**config.mk**
```make
export PLATFORM = ihp-sg13g2
export DESIGN_NAME = bcd_e3_seq
export DESIGN_NICKNAME = d
export VERILOG_FILES = /design/src/rtl/bcd_e3_seq.sv
export SDC_FILE = /design/constraint.sdc
export NUM_CORES = 1
export LEC_CHECK = 0
export ABC_AREA = 1
export BUFFER_PORTS_ARGS = -buffer_cell sg13g2_buf_2
export CORE_MARGIN = 24
export CORE_UTILIZATION = 45
export CTS_BUF_LIST = sg13g2_buf_2 sg13g2_buf_4 sg13g2_buf_8
export DETAILED_ROUTE_END_ITERATION = 7
export PLACE_DENSITY = 0.71
export SLEW_MARGIN = 20
export SYNTH_ARGS = -nofsm -noshare
export SYNTH_HDL_FRONTEND = slang
export SYNTH_SLANG_ARGS = --single-unit
```
**constraint.sdc**
```tcl
create_clock -name clk -period 1.34 [get_ports clk]
set_input_delay 0.067 -clock clk [delete_from_list [all_inputs] [get_ports clk]]
set_output_delay 0.067 -clock clk [all_outputs]
set_load 0.005 [all_outputs]
```
**src/rtl/bcd_e3_seq.sv**
```systemverilog
// Multi-digit BCD-to-Excess-3 sequencer: feeds one latched digit per cycle to a
// shared external converter and packs the returned digits into one word.
module bcd_e3_seq #(
    parameter int DIGITS = 4
) (
    input  logic                  clk,
    input  logic                  rst,
    input  logic                  start,
    input  logic [4*DIGITS-1:0]   bcd_in,
    output logic [3:0]            conv_in,
    input  logic [3:0]            conv_out,
    output logic                  busy,
    output logic                  done,
    output logic [4*DIGITS-1:0]   e3_out,
    output logic                  err
);

    localparam int IW = $clog2(DIGITS);
    localparam logic [IW-1:0] LAST_IDX = IW'(DIGITS - 1);

    typedef enum logic [1:0] {
        IDLE = 2'd0,
        CONV = 2'd1,
        DONE = 2'd2
    } state_t;

    state_t                   state_q;
    logic [DIGITS-1:0][3:0]   digits_q;
    logic [DIGITS-1:0][3:0]   work_q;
    logic [DIGITS-1:0][3:0]   work_d;
    logic [IW-1:0]            idx_q;
    logic                     err_flag_q;
    logic                     busy_q;
    logic                     done_q;
    logic [4*DIGITS-1:0]      e3_q;
    logic                     err_q;

    logic [3:0]               cur_digit_s;
    logic                     digit_bad_s;
    logic [3:0]               slot_s;

    assign cur_digit_s = digits_q[idx_q];
    assign digit_bad_s = (cur_digit_s > 4'd9);
    // Invalid digits occupy their slot as zero rather than whatever the converter returns.
    assign slot_s      = digit_bad_s ? 4'h0 : conv_out;

    // Work register with the current slot filled in; also the value committed on the last digit.
    always_comb begin
        work_d         = work_q;
        work_d[idx_q]  = slot_s;
    end

    // Converter input is only driven with a live digit while converting.
    always_comb begin
        conv_in = 4'h0;
        if (state_q == CONV) begin
            conv_in = cur_digit_s;
        end else begin
            conv_in = 4'h0;
        end
    end

    // Sequencer state, datapath registers and registered handshake outputs.
    always_ff @(posedge clk) begin
        if (rst) begin
            state_q    <= IDLE;
            digits_q   <= '0;
            work_q     <= '0;
            idx_q      <= '0;
            err_flag_q <= 1'b0;
            busy_q     <= 1'b0;
            done_q     <= 1'b0;
            e3_q       <= '0;
            err_q      <= 1'b0;
        end else begin
            case (state_q)
                IDLE: begin
                    done_q <= 1'b0;
                    if (start) begin
                        digits_q   <= bcd_in;
                        work_q     <= '0;
                        err_flag_q <= 1'b0;
                        idx_q      <= '0;
                        busy_q     <= 1'b1;
                        state_q    <= CONV;
                    end else begin
                        busy_q     <= 1'b0;
                    end
                end
                CONV: begin
                    work_q     <= work_d;
                    err_flag_q <= err_flag_q | digit_bad_s;
                    if (idx_q == LAST_IDX) begin
                        e3_q    <= work_d;
                        err_q   <= err_flag_q | digit_bad_s;
                        busy_q  <= 1'b0;
                        done_q  <= 1'b1;
                        state_q <= DONE;
                    end else begin
                        idx_q   <= idx_q + IW'(1);
                    end
                end
                DONE: begin
                    done_q  <= 1'b0;
                    busy_q  <= 1'b0;
                    state_q <= IDLE;
                end
                default: begin
                    busy_q  <= 1'b0;
                    done_q  <= 1'b0;
                    state_q <= IDLE;
                end
            endcase
        end
    end

    assign busy   = busy_q;
    assign done   = done_q;
    assign e3_out = e3_q;
    assign err    = err_q;

endmodule

```
; ---- Word level (Yosys, flattened, before mapping)
; Cells that the tools add are included.
[op_classes]
n_lt_le_gt_ge = 3
eq_ne = 5
n_bitwise = 2
n_reduce_logical = 9
n_mux = 20
n_addsub = 1
[ops]
columns = cell, count
row1 = 16-bit one-hot mux with 2 select lines, 1
row2 = 16-bit bitwise mux, 1
row3 = 16-bit 2-to-1 mux, 1
row4 = 4-bit 2-to-1 mux, 4
row5 = 4-bit binary-select mux with 2-bit select, 1
row6 = 4-bit demux with 2-bit select, 1
row7 = 2-bit 2-to-1 mux, 4
row8 = 2-bit one-hot mux with 2 select lines, 2
row9 = 2-bit AND reduction, 4
row10 = 4-bit greater-than comparator (second input constant), 1
row11 = 2-bit inequality test (second input constant), 2
row12 = 1-bit one-hot mux with 2 select lines, 2
row13 = 2-bit by 3-bit less-than comparator with 1-bit output (second input constant), 1
row14 = 1-bit 2-to-1 mux, 3
row15 = 3-bit AND reduction, 1
row16 = 2-bit by 1-bit adder with 2-bit output (second input constant), 1
row17 = 2-bit by 1-bit == test with 1-bit output (second input constant), 1
row18 = 2-bit == test (second input constant), 1
row19 = 2-bit by 1-bit greater-or-equal comparator with 1-bit output (second input constant), 1
row20 = 2-bit logical NOT, 1
row21 = 2-bit by 1-bit inequality test with 1-bit output (second input constant), 1
row22 = 2-bit nonzero test, 1
row23 = 2-bit OR reduction, 1
row24 = 1-bit logical AND, 1
row25 = 2 further kinds, 2
[word_totals]
elab_cells = 55
in_bits = 23
output_inout_bits = 23
reg_bits = 56

; ---- Longest topological paths before layout
; Gate-level depths: netlist of the first run.
[logic_depth]
word_depth = 6
ltp_mapped = 11
mapped_depth_nobuf = 10

; ---- Worst setup path before layout of the first run
; OpenSTA, ideal clock, no wires.
[synth_timing]
kind = register to register
start = register idx_q[0]
end = register work_q[1] (netlist name)
path_stages_with_launch = 12
setup_slack_ps = 395
path_buffers = 1
required_time_ps = 1221
arrival_ps = 826
period_less_slack_ps = 945
path_cell_list = dfrbpq_1 -> buf_8 -> nor2_2 -> nand2_1 -> nand2_1 -> nor2_2 -> nand2_2 -> nand2_2 -> nand2_2 -> nand2_1 -> nand3_1 -> nand2_1
[synth_via]
elab_chain_cells = 6
word_cells_on_any_way = 11
classes_between = order compare (3) / mux (7) / reduce/logical (1)
[synth_lines]
columns = element, line_no
row1 = from (decl), 31  ; logic [IW-1:0] idx_q;
row2 = from (signal assigned), 100  ; idx_q <= idx_q + IW'(1);
row3 = 4-bit binary-select mux with 2-bit select (tied with other cells), 42  ; assign cur_digit_s = digits_q[idx_q];
row4 = 4-bit 2-to-1 mux (not written as such) or 1-bit logical AND (tied branches), "42, 50"
row5 = 4-bit greater-than comparator or 4-bit 2-to-1 mux (tied branches), "43, 50"
row6 = 4-bit 2-to-1 mux or 4-bit demux with 2-bit select (tied branches), "45, 50"
row7 = 16-bit bitwise mux *, 50  ; work_d[idx_q] = slot_s;
row8 = 16-bit one-hot mux with 2 select lines *, 76  ; case (state_q)
row9 = to (signal assigned), 91  ; work_q <= work_d;
row10 = to (decl), 29  ; logic [DIGITS-1:0][3:0] work_q;
; Every way passes the cells marked *; elsewhere a longest branch is shown, timed or not. The select of a mux whose other input is x is not followed.
; A chain may end at the register's enable or synchronous reset.

; ---- Worst setup path after layout of the first run
[layout_timing]
start = register idx_q[1]
end = output port conv_in[3]
[layout_via]
elab_chain_cells = 3
[layout_lines]
columns = element, line_no
row1 = 4-bit binary-select mux with 2-bit select, 42
row2 = 4-bit 2-to-1 mux (not written as such), 42
row3 = 4-bit 2-to-1 mux, 56  ; if (state_q == CONV) begin
row4 = to (decl), 10  ; output logic [3:0] conv_in,
; No other way between the ends. The select of a mux whose other input is x is not followed.

==> results of run 1 <==
-- area by class of cell --
| type | instances | area, sq um | share of cell area (%) |
|---|---|---|---|
| clock buffer | 9 | 130.6 | 2.228 |
| tie | 52 | 377.4 | 6.438 |
| sequential | 52 | 2547 | 43.45 |
| clock inverter | 4 | 21.77 | 0.3714 |
| timing repair buffer | 92 | 930.8 | 15.88 |
| multi-input combinational | 194 | 1689 | 28.81 |
| inverter | 29 | 165.1 | 2.816 |
-- placed cells by master, fill, tap and decap left out, types with 16 or more instances in the layout --
cell type,count
nand2_1,49
buf_2,47
buf_1,27
inv_1,31
o21ai_1,34
a21oi_1,29
dfrbpq_1,52
nand3_1,18
tiehi,52
nor2_1,21
dlygate4sd3_1,16
-- routing by layer --
layer | vias up | GRT usage, % | share of wire (%)
Metal5 | - | 0 | 0
Metal4 | 0 | 0 | 1.8
Metal3 | 32 | 9.780 | 47
Metal2 | 960 | 14.05 | 51
Metal1 | 1228 | - | -
-- cells in the mapped netlist (2+ instances only) --
cell      count
a21oi_1      29
a22oi_1       3
buf_1        10
buf_2         4
buf_8         2
dfrbpq_1     52
inv_1        27
nand2_1      49
nand2_2       8
nand2b_1     12
nand3_1      18
nor2_1       22
nor2_2        5
nor4_1       12
o21ai_1      34
-- through the flow --
step                hold WS [ns]  util [%]  cell area, sq um  worst slack, ns  cells
finish                   0.03742     61.84              5862           0.1644    432
global route             0.02780     61.84              5862          0.05858    432
CTS                      0.02858     61.80              5859          0.03673    432
detailed placement        0.2336     57.44              5445          0.05858    403
global placement          0.2299     57.44              5445           0.1048    403
floorplan                 0.1197         -              4932           0.3948    343
-- power groups by stage --
| stage | clock (mW) | combinational, mW | sequential, mW |
|---|---|---|---|
| 2_1_floorplan | 0 | 0.170 | 2.21 |
| 3_3_place_gp | 0 | 0.248 | 2.23 |
| 3_5_place_dp | 0 | 0.250 | 2.23 |
| 4_1_cts | 0.613 | 0.280 | 2.20 |
| 5_1_grt | 0.674 | 0.317 | 2.20 |
| 6_report | 0.592 | 0.284 | 2.20 |
-- how the worst max path moves through the flow --
stage	slack (ns)	end	startpoint
floorplan	0.39	work_q[1]	idx_q[0]
global placement	0.10	e3_out[12]	idx_q[1]
detailed placement	0.06	e3_out[11]	idx_q[1]
CTS	0.04	e3_out[13]	idx_q[1]
global route	0.06	work_q[10]	idx_q[1]
finish	0.16	conv_in[3]	idx_q[1]
-- sequential cells by signal (all words and copies together), names as in the netlist --
signal / cells
digits_q: 16
e3_out: 16
work_q: 12
idx_q: 2
state_q: 2
busy: 1
done: 1
err: 1
err_flag_q: 1
-- what timing repair did --
item,in CTS,in global routing
resized for setup,0,1
hold buffers,16,0
setup endpoints to repair,0,12
hold endpoints to repair,18,0
-- cells by family after synthesis --
kind of cell,after synthesis,share of synthesized area (%)
simple gates,127,23.43
flops,52,55.85
other cells,1,0.1591
buf+inv,45,7.041
compound gates,67,13.52
-- worst reg2reg max path, stage delays in order (launching register included) --
cell and delay, ns:
dfrbpq_1 0.30, nand2_1 0.19, nor2_2 0.22, buf_2 0.18, o21ai_1 0.09, a21oi_1 0.07
==> flow_summary_export.csv, run 1 <==
group,metric,value,unit
route,first_pass_iters,4,
grt,overflow,0,
sta,drv_fanout,0,
sta,tns,0,ns
layout,fill_cells,513,
sta,timing.final.crit_share,87.73,%
layout,drive_gt1_share,17.13,%
route,drtIter0Drc,113,
worst_setup_path,critPathMaxFanout,8,
worst_setup_path,endpoint_kind,"output port",
synth,yosys.cell_types.count,20,
pwr,intPower,2.542,mW
route,drt-metal2-wl,4.544,mm
route,wl_metal4,162,um
sta,worst_clock_skew,0.003940,ns
grt,grt.total_usage,5.843,%
die,n_tap_cell,0,
worst_setup_path,path_cells,"nand2_1 -> inv_2 -> a22oi_1 -> a21oi_1 -> buf_2",
synth,synth_flop_cell,"dfrbpq_1",
synth,synth.avg_cell_area,15.62,sq um
sta,rsz0062_at_grt,"no",
place,place.gp.congestion,0.5130,
pwr,p_switching,0.5311,mW
worst_hold_path,min_path_cells,3,
worst_setup_path,rr_worst_depth,5,
route,routed_wl,8.944,mm
clock_tree,cts_buffer_depth,2,
place,placement.io_buffers,45,
grt,first_global_vias,2272,
synth,synth_warnings,1,
sta,period_needed,1.176,ns
worst_setup_path,path_buf_inv,2,
worst_setup_path,crit_type,"flip-flop to output port",
synth,yosysTopAreaCellShare,55.85,%
layout,num_antenna_cells,0,
grt,grt_first_pass_wirelength,14.30,mm
pwr,fin_total_pwr,3.074,mW
clock_tree,htree_levels,3,
route,avgRoutedWirePerCell,20.70,um
sta,setup_viol,0,
synth,synth.cell_area,4561,sq um
die,row_count,25,
die,start_util,48.11,%
clock_tree,cts_buffers,9,
pwr,ir_drop,0.006024,V
synth,ys_ff_latch,52,
worst_setup_path,slowest_delay,0.30,ns
sta,tightestPinTransition,0.3326,ns
worst_hold_path,hold_class,"input port to flip-flop",
pwr,powerDensity,524.3,nW/um^2
sta,final-max-slew-violation-count,0,
status,status,"completed",
synth,yosysSeqAreaShare,55.85,%
synth,synth_cells,292,
place,post-dp-hpwl,7.173,mm
clock_tree,cts_root_buffer,"buf_4",
worst_setup_path,cp_top_family,"flip-flops",
clock_tree,cts_tree,"done",
sta,hold_viol,0,
die,io_pins,46,
route,vias,2220,
die,fp.dieW,148.7,um
sta,slew_headroom,86.73,%
worst_setup_path,cp.required,1.27,ns
synth,synth_area_leader_cell,"dfrbpq_1",
clock_tree,clk_latency,0.23,ns
route,ant_nets,0,
die,dieArea,22110,sq um
layout,syn2layout_area_growth,28.52,%
synth,yosys-top-cells-area,"dfrbpq_1, nand2_1, o21ai_1",
pwr,p_leak,250.5,nW
route,viasPerCell,5.139,
pwr,power_frac_clock,19.2,%
pwr,combinationalPowerShare,9.2,%
layout,layout.nets,453,
worst_hold_path,hold_start,"bcd_in[7]",
worst_setup_path,crit_path_top_delay_cell,"dfrbpq_1",
worst_setup_path,crit_cells,5,
worst_setup_path,r2r_slack,0.17,ns
pwr,pwr-share-seq,71.5,%
worst_hold_path,holdPathEnd,"digits_q[7]",
route,post-route-drc-count,0,
grt,grt_max_degree,9,
worst_setup_path,start_kind,"flip-flop",
die,die_h,148.7,um
clock_tree,cts.clk_slew.worst_paths,0.05,ns
worst_setup_path,r2r_end,"e3_out[13]",
clock_tree,clock_sinks,52,
run,max-cap-violations,0,
worst_setup_path,reg2reg_from,"idx_q[1]",
die,coreArea,9480,sq um
sta,clock.fmax,850.7,MHz
pwr,p_sw_share,17.28,%
grt,antenna_found_initial,0,
clock_tree,cts_setup_buffers,0,
route,metal3_length,4.238,mm
worst_setup_path,crit_arrival,1.11,ns
Power figures use the tool's default switching activity.
==> inputs of run 2 (changes only) <==
--- a/config.mk
+++ b/config.mk
@@ -5,13 +5,14 @@
 export SDC_FILE = /design/constraint.sdc
 export NUM_CORES = 1
 export LEC_CHECK = 0
-export ABC_AREA = 1
+export ABC_AREA = 0
 export BUFFER_PORTS_ARGS = -buffer_cell sg13g2_buf_2
 export CORE_MARGIN = 24
 export CORE_UTILIZATION = 45
 export CTS_BUF_LIST = sg13g2_buf_2 sg13g2_buf_4 sg13g2_buf_8
 export DETAILED_ROUTE_END_ITERATION = 7
 export PLACE_DENSITY = 0.71
+export SETUP_SLACK_MARGIN = 0.1
 export SLEW_MARGIN = 20
 export SYNTH_ARGS = -nofsm -noshare
 export SYNTH_HDL_FRONTEND = slang
==> run 2 against run 1 <==
Combinational power decreased by 21%. Clock power is 0.8% lower. Synthesized cell count shrank 15%. First-iteration DRC count up 6.2%. Fmax increased by 0.77%. Critical path depth grew 1. Clock skew increased by 0.0016 ns.
==> flow_summary_export.csv, run 2 <==
group,metric,value,unit
status,status,"completed",
clock_tree,cts_tree,"done",
worst_setup_path,crit_type,"flip-flop to flip-flop",
grt,grt_max_degree,9,
pwr,fin_total_pwr,2.977,mW
synth,synth_warnings,1,
sta,timing.final.crit_share,87.06,%
clock_tree,clock_sinks,52,
layout,num_antenna_cells,0,
route,drtIter0Drc,120,
synth,yosys.cell_types.count,25,
worst_hold_path,hold_class,"input port to flip-flop",
route,avgRoutedWirePerCell,21.29,um
worst_setup_path,path_cells,"mux4_1 -> o21ai_1 -> buf_2 -> buf_1 -> nand4_1 -> o21ai_1",
worst_setup_path,crit_path_top_delay_cell,"mux4_1",
layout,syn2layout_area_growth,30.05,%
synth,ys_ff_latch,52,
synth,yosys-top-cells-area,"dfrbpq_1, nand2_1, a21oi_1",
die,start_util,46.98,%
worst_setup_path,slowest_delay,0.26,ns
sta,tns,0,ns
pwr,p_leak,250.3,nW
route,post-route-drc-count,0,
sta,clock.fmax,857.2,MHz
run,max-cap-violations,0,
clock_tree,cts.clk_slew.worst_paths,0.05,ns
clock_tree,cts_root_buffer,"buf_4",
synth,synth_commonest_cells,"nand2_1, dfrbpq_1, a21oi_1",
place,post-dp-hpwl,6.552,mm
layout,final_util,61.10,%
layout,layout_commonest_cell,"nand2_1",
synth,yosysTopAreaCellShare,58.60,%
route,first_pass_iters,4,
sta,drv_fanout,0,
grt,antenna_found_initial,0,
worst_setup_path,reg2reg_from,"idx_q[0]",
place,dp_cells,356,
layout,finalNonFillerCells,389,
pwr,ir_drop,0.006323,V
sta,final-max-slew-violation-count,0,
die,fp.dieW,146.3,um
worst_setup_path,cp_common_cell,"o21ai_1",
route,vias,1998,
layout,multi_input_area,1633,sq um
sta,tightestPinTransition,0.3196,ns
sta,slew_headroom,87.25,%
synth,synth.avg_cell_area,17.46,sq um
layout,layout.nets,410,
die,io_pins,46,
clock_tree,clk_latency,0.23,ns
place,placement.io_buffers,45,
worst_setup_path,start_kind,"flip-flop",
die,n_tap_cell,0,
die,coreArea,9253,sq um
sta,hold_viol,0,
place,place.gp.congestion,0.5006,
synth,synth_area_leader_cell,"dfrbpq_1",
die,row_count,25,
worst_setup_path,crit_arrival,1.27,ns
sta,period_needed,1.167,ns
sta,worst_clock_skew,0.005507,ns
synth,synth.cell_area,4347,sq um
grt,grt_first_pass_wirelength,12.75,mm
clock_tree,htree_levels,3,
place,placed_area,5198,sq um
grt,grt.total_usage,5.358,%
sta,setup_viol,0,
route,ant_nets,0,
worst_setup_path,cp.required,1.44,ns
worst_setup_path,critPathMaxFanout,5,
die,die_h,146.3,um
grt,overflow,0,
pwr,powerDensity,526.6,nW/um^2
layout,drive_gt1_share,17.22,%
layout,ff_latch_area,2553,sq um
synth,yosysMostFrequentCell,"nand2_1",
clock_tree,cts_buffers,9,
sta,rsz0062_at_grt,"yes",
clock_tree,cts_buffer_depth,2,
die,dieArea,21400,sq um
synth,synth_flop_cell,"dfrbpq_1",
synth,synth_cells,249,
worst_setup_path,startpoint,"idx_q[0]",
worst_hold_path,hold_start,"rst",
grt,first_global_vias,2059,
synth,yosysSeqAreaShare,58.60,%
route,viasPerCell,5.136,
layout,fin_area,5654,sq um
worst_setup_path,endpoint_kind,"flip-flop",
route,routed_wl,8.280,mm
layout,fill_cells,506,
layout,mostFrequentLayoutCells,"nand2_1, tiehi, dfrbpq_1",
-- run 2: cell types whose count changed after synthesis, sizes merged, moves of 8 or more --
cell	before	now
inv	29	2
nor2	27	5
o21ai	34	15
nor4	12	0
a21oi	29	39
and2	0	8
nand2	57	65
-- run 2: power breakdown --
group	internal [mW]	switching, mW
Sequential	2.15	0.0188
Clock	0.257	0.330
Combinational	0.111	0.113
Total	2.52	0.462
-- run 2: area by class of cell --
type                    instances  area share [%]
tie cells                      52           6.675
flip-flops and latches         52           45.15
clock inverters                 4          0.3851
clock buffers                   9           2.311
multi-input cells             176           28.88
repair buffers                 94           16.40
inverters                       2          0.1926
-- run 2: timing repair --
action,4_1_cts,5_1_grt
hold buffers,12,2
hold endpoints to repair,12,2
endpoints found under the setup margin,10,30
gates resized for setup,1,10
setup buffers,2,4
pin swaps,1,6
-- run 2: worst max-delay path, delay by kind of cell, from the launching register on --
kind / cells / cell delay, ns
compound gates: 2 / 0.21
simple gates: 1 / 0.15
buf+inv: 2 / 0.18
flops: 1 / 0.24
mux: 1 / 0.26
-- run 2: path summary, 6_finish.rpt --
path | to | cells past startpoint | slack, ns
worst max register to register | work_q[9] | 6 | 0.17
worst max-delay path | work_q[9] | 6 | 0.17
worst min-delay path | e3_out[0] | 2 | 0.01
worst min register to register | work_q[10] | 2 | 0.30
-- run 2: cell families after synthesis --
kind of cell	count (synthesis)	share of synthesized area [%]
flops	52	58.60
compound gates	61	13.31
simple gates	111	20.58
mux	4	3.506
other cells	1	0.1669
buf+inv	20	3.840
-- run 2: through the flow --
stage,hold slack [ns],worst slack (ns)
6_report,0.01346,0.1734
5_1_grt,0.00005738,0.07546
2_1_floorplan,0.1728,0.2135
3_3_place_gp,0.2376,0.08279
3_5_place_dp,0.2423,0.04247
4_1_cts,0.004239,0.09484
-- run 2: per-layer routing --
metal	routed length, um	up-vias	track usage, %
Metal4	63	0	0
Metal5	0	-	0
Metal3	3464	17	8.086
Metal1	-	1108	-
Metal2	4752	873	14.04
==> inputs of run 3 (changes only) <==
--- a/config.mk
+++ b/config.mk
@@ -11,7 +11,9 @@
 export CORE_UTILIZATION = 45
 export CTS_BUF_LIST = sg13g2_buf_2 sg13g2_buf_4 sg13g2_buf_8
 export DETAILED_ROUTE_END_ITERATION = 7
-export PLACE_DENSITY = 0.71
+export GPL_TIMING_DRIVEN = 0
+export PLACE_DENSITY = 0.68
+export REMOVE_ABC_BUFFERS = 1
 export SETUP_SLACK_MARGIN = 0.1
 export SLEW_MARGIN = 20
 export SYNTH_ARGS = -nofsm -noshare
==> run 3 against run 2 <==
Non-clock buffer count is 3 higher. Global-route usage is 0.17 points higher. Clock power is 0.9% higher. Flip-flop and latch count stayed put. Hold slack worse by 0.00074 ns. Die area stayed put. Total power is 0.35% higher. Critical path depth stayed put. Final cell count is 0.77% higher. Via count is 1.7% higher. Combinational power is 4% higher. Critical endpoint is now work_q[5]. Highest routed layer is now Metal5.
==> flow_summary_export.csv, run 3 (synthesis results as in run 2) <==
group,metric,value,unit
clock_tree,clk_latency,0.23,ns
clock_tree,cts_buffers,9,
sta,period_needed,1.304,ns
route,wl_metal4,40,um
pwr,intPower,2.515,mW
pwr,ir_drop,0.004796,V
sta,clock.fmax,766.6,MHz
grt,antenna_found_initial,0,
route,top_layer,"Metal5",
pwr,power_frac_clock,19.8,%
worst_setup_path,endpoint_kind,"flip-flop",
grt,grt.total_usage,5.530,%
place,placement.io_buffers,45,
layout,layout_commonest_cell,"nand2_1",
worst_setup_path,crit_type,"flip-flop to flip-flop",
grt,overflow,0,
sta,final-max-slew-violation-count,0,
route,viasPerCell,5.184,
layout,drive_gt1_share,18.62,%
layout,mostFrequentLayoutCells,"nand2_1, buf_2, tiehi",
layout,num_antenna_cells,0,
route,drt-metal2-wl,4.772,mm
sta,worst_clock_skew,0.003482,ns
clock_tree,cts_tree,"done",
pwr,p_switching,0.4723,mW
pwr,p_leak,248.2,nW
status,status,"completed",
clock_tree,htree_levels,3,
worst_setup_path,path_buf_inv,2,
clock_tree,cts.clk_slew.worst_paths,0.05,ns
pwr,combinationalPowerShare,7.8,%
worst_setup_path,cp.required,1.46,ns
die,n_tap_cell,0,
route,vias,2032,
die,row_count,25,
pwr,powerDensity,523.7,nW/um^2
sta,hold_viol,0,
die,io_pins,46,
layout,syn2layout_area_growth,31.22,%
route,avgRoutedWirePerCell,21.98,um
sta,setup_viol,0,
sta,timing.final.crit_share,97.34,%
place,post-dp-hpwl,6.483,mm
worst_setup_path,path_cells,"buf_8 -> mux4_1 -> o21ai_1 -> buf_2 -> and4_2 -> a21o_1",
worst_setup_path,crit_path_top_delay_cell,"mux4_1",
pwr,pwr-share-seq,72.3,%
layout,fill_cells,499,
layout,layout.nets,413,
clock_tree,cts_root_buffer,"buf_4",
die,start_util,46.98,%
worst_setup_path,start_kind,"flip-flop",
worst_setup_path,cp_top_family,"compound AO/OA/AOI/OAI gates",
worst_setup_path,slowest_delay,0.23,ns
worst_setup_path,crit_arrival,1.43,ns
die,coreArea,9253,sq um
pwr,fin_total_pwr,2.988,mW
worst_hold_path,hold_class,"input port to flip-flop",
sta,drv_fanout,0,
pwr,p_sw_share,15.81,%
route,ant_nets,0,
route,routed_wl,8.616,mm
die,die_h,146.3,um
run,max-cap-violations,0,
clock_tree,cts_buffer_depth,2,
layout,final_util,61.65,%
die,dieArea,21400,sq um
sta,tightestPinTransition,0.2806,ns
sta,rsz0062_at_grt,"yes",
grt,grt_max_degree,9,
place,place.gp.congestion,0.4981,
die,fp.dieW,146.3,um
route,first_pass_iters,4,
worst_setup_path,critPathMaxFanout,6,
clock_tree,clock_sinks,52,
grt,first_global_vias,2126,
route,drtIter0Drc,111,
route,post-route-drc-count,0,
sta,slew_headroom,88.81,%
grt,grt_first_pass_wirelength,13.30,mm
route,metal3_length,3.793,mm
-- run 3: final timing paths --
path | start | to | slack (ns) | cells after the start
max reg2reg | idx_q[0] | work_q[5] | 0.04 | 6
min | bcd_in[1] | digits_q[1] | 0.01 | 3
min reg2reg | work_q[8] | work_q[8] | 0.29 | 2
max | idx_q[0] | work_q[5] | 0.04 | 6
-- run 3: power groups by stage --
stage / Sequential, mW / Combinational, mW / Clock, mW
after floorplan: 2.19 / 0.104 / 0
after global placement: 2.20 / 0.161 / 0
after detailed placement: 2.19 / 0.190 / 0
after CTS: 2.16 / 0.223 / 0.611
after global routing: 2.16 / 0.259 / 0.671
final: 2.16 / 0.234 / 0.592
-- run 3: layer usage --
metal / track usage [%] / up-vias
Metal1: - / 1114
Metal2: 13.87 / 902
Metal3: 8.821 / 14
Metal4: 0 / 2
Metal5: 0 / -
-- run 3: what timing repair did --
item / in CTS / in global routing
gates resized for setup: 17 / 7
hold buffers: 12 / 2
setup endpoints to repair: 30 / 30
setup buffers: 9 / 2
cloned: 0 / 0
pin swaps: 11 / 9
endpoints found under the hold margin: 12 / 2
-- run 3: layout make-up --
class | instances | area (sq um) | share of cell area (%)
tie cells | 52 | 377.4 | 6.616
clock inverters | 4 | 21.77 | 0.3817
flip-flops and latches | 52 | 2549 | 44.69
repair buffers | 97 | 978.0 | 17.14
multi-input cells | 176 | 1637 | 28.69
clock buffers | 9 | 130.6 | 2.290
inverters | 2 | 10.89 | 0.1908
-- run 3: metrics by stage --
| stage | instances | worst slack (ns) | area (sq um) | hold slack (ns) | setup TNS [ns] |
|---|---|---|---|---|---|
| finish | 392 | 0.03559 | 5704 | 0.01272 | 0 |
| global route | 392 | -0.01327 | 5704 | 0.006091 | -0.03111 |
| CTS | 388 | 0.05101 | 5639 | 0.002990 | 0 |
| detailed placement | 354 | -0.2961 | 5166 | 0.2426 | -4.394 |
| global placement | 327 | -0.3786 | 4970 | 0.2376 | -5.009 |
| floorplan | 282 | -0.06833 | 4561 | 0.1197 | -0.3080 |
-- run 3: worst reg2reg max path: stages (launching register included) --
cell,delay (ns)
dfrbpq_2,0.21
buf_8,0.08
mux4_1,0.23
o21ai_1,0.19
buf_2,0.15
and4_2,0.22
a21o_1,0.12
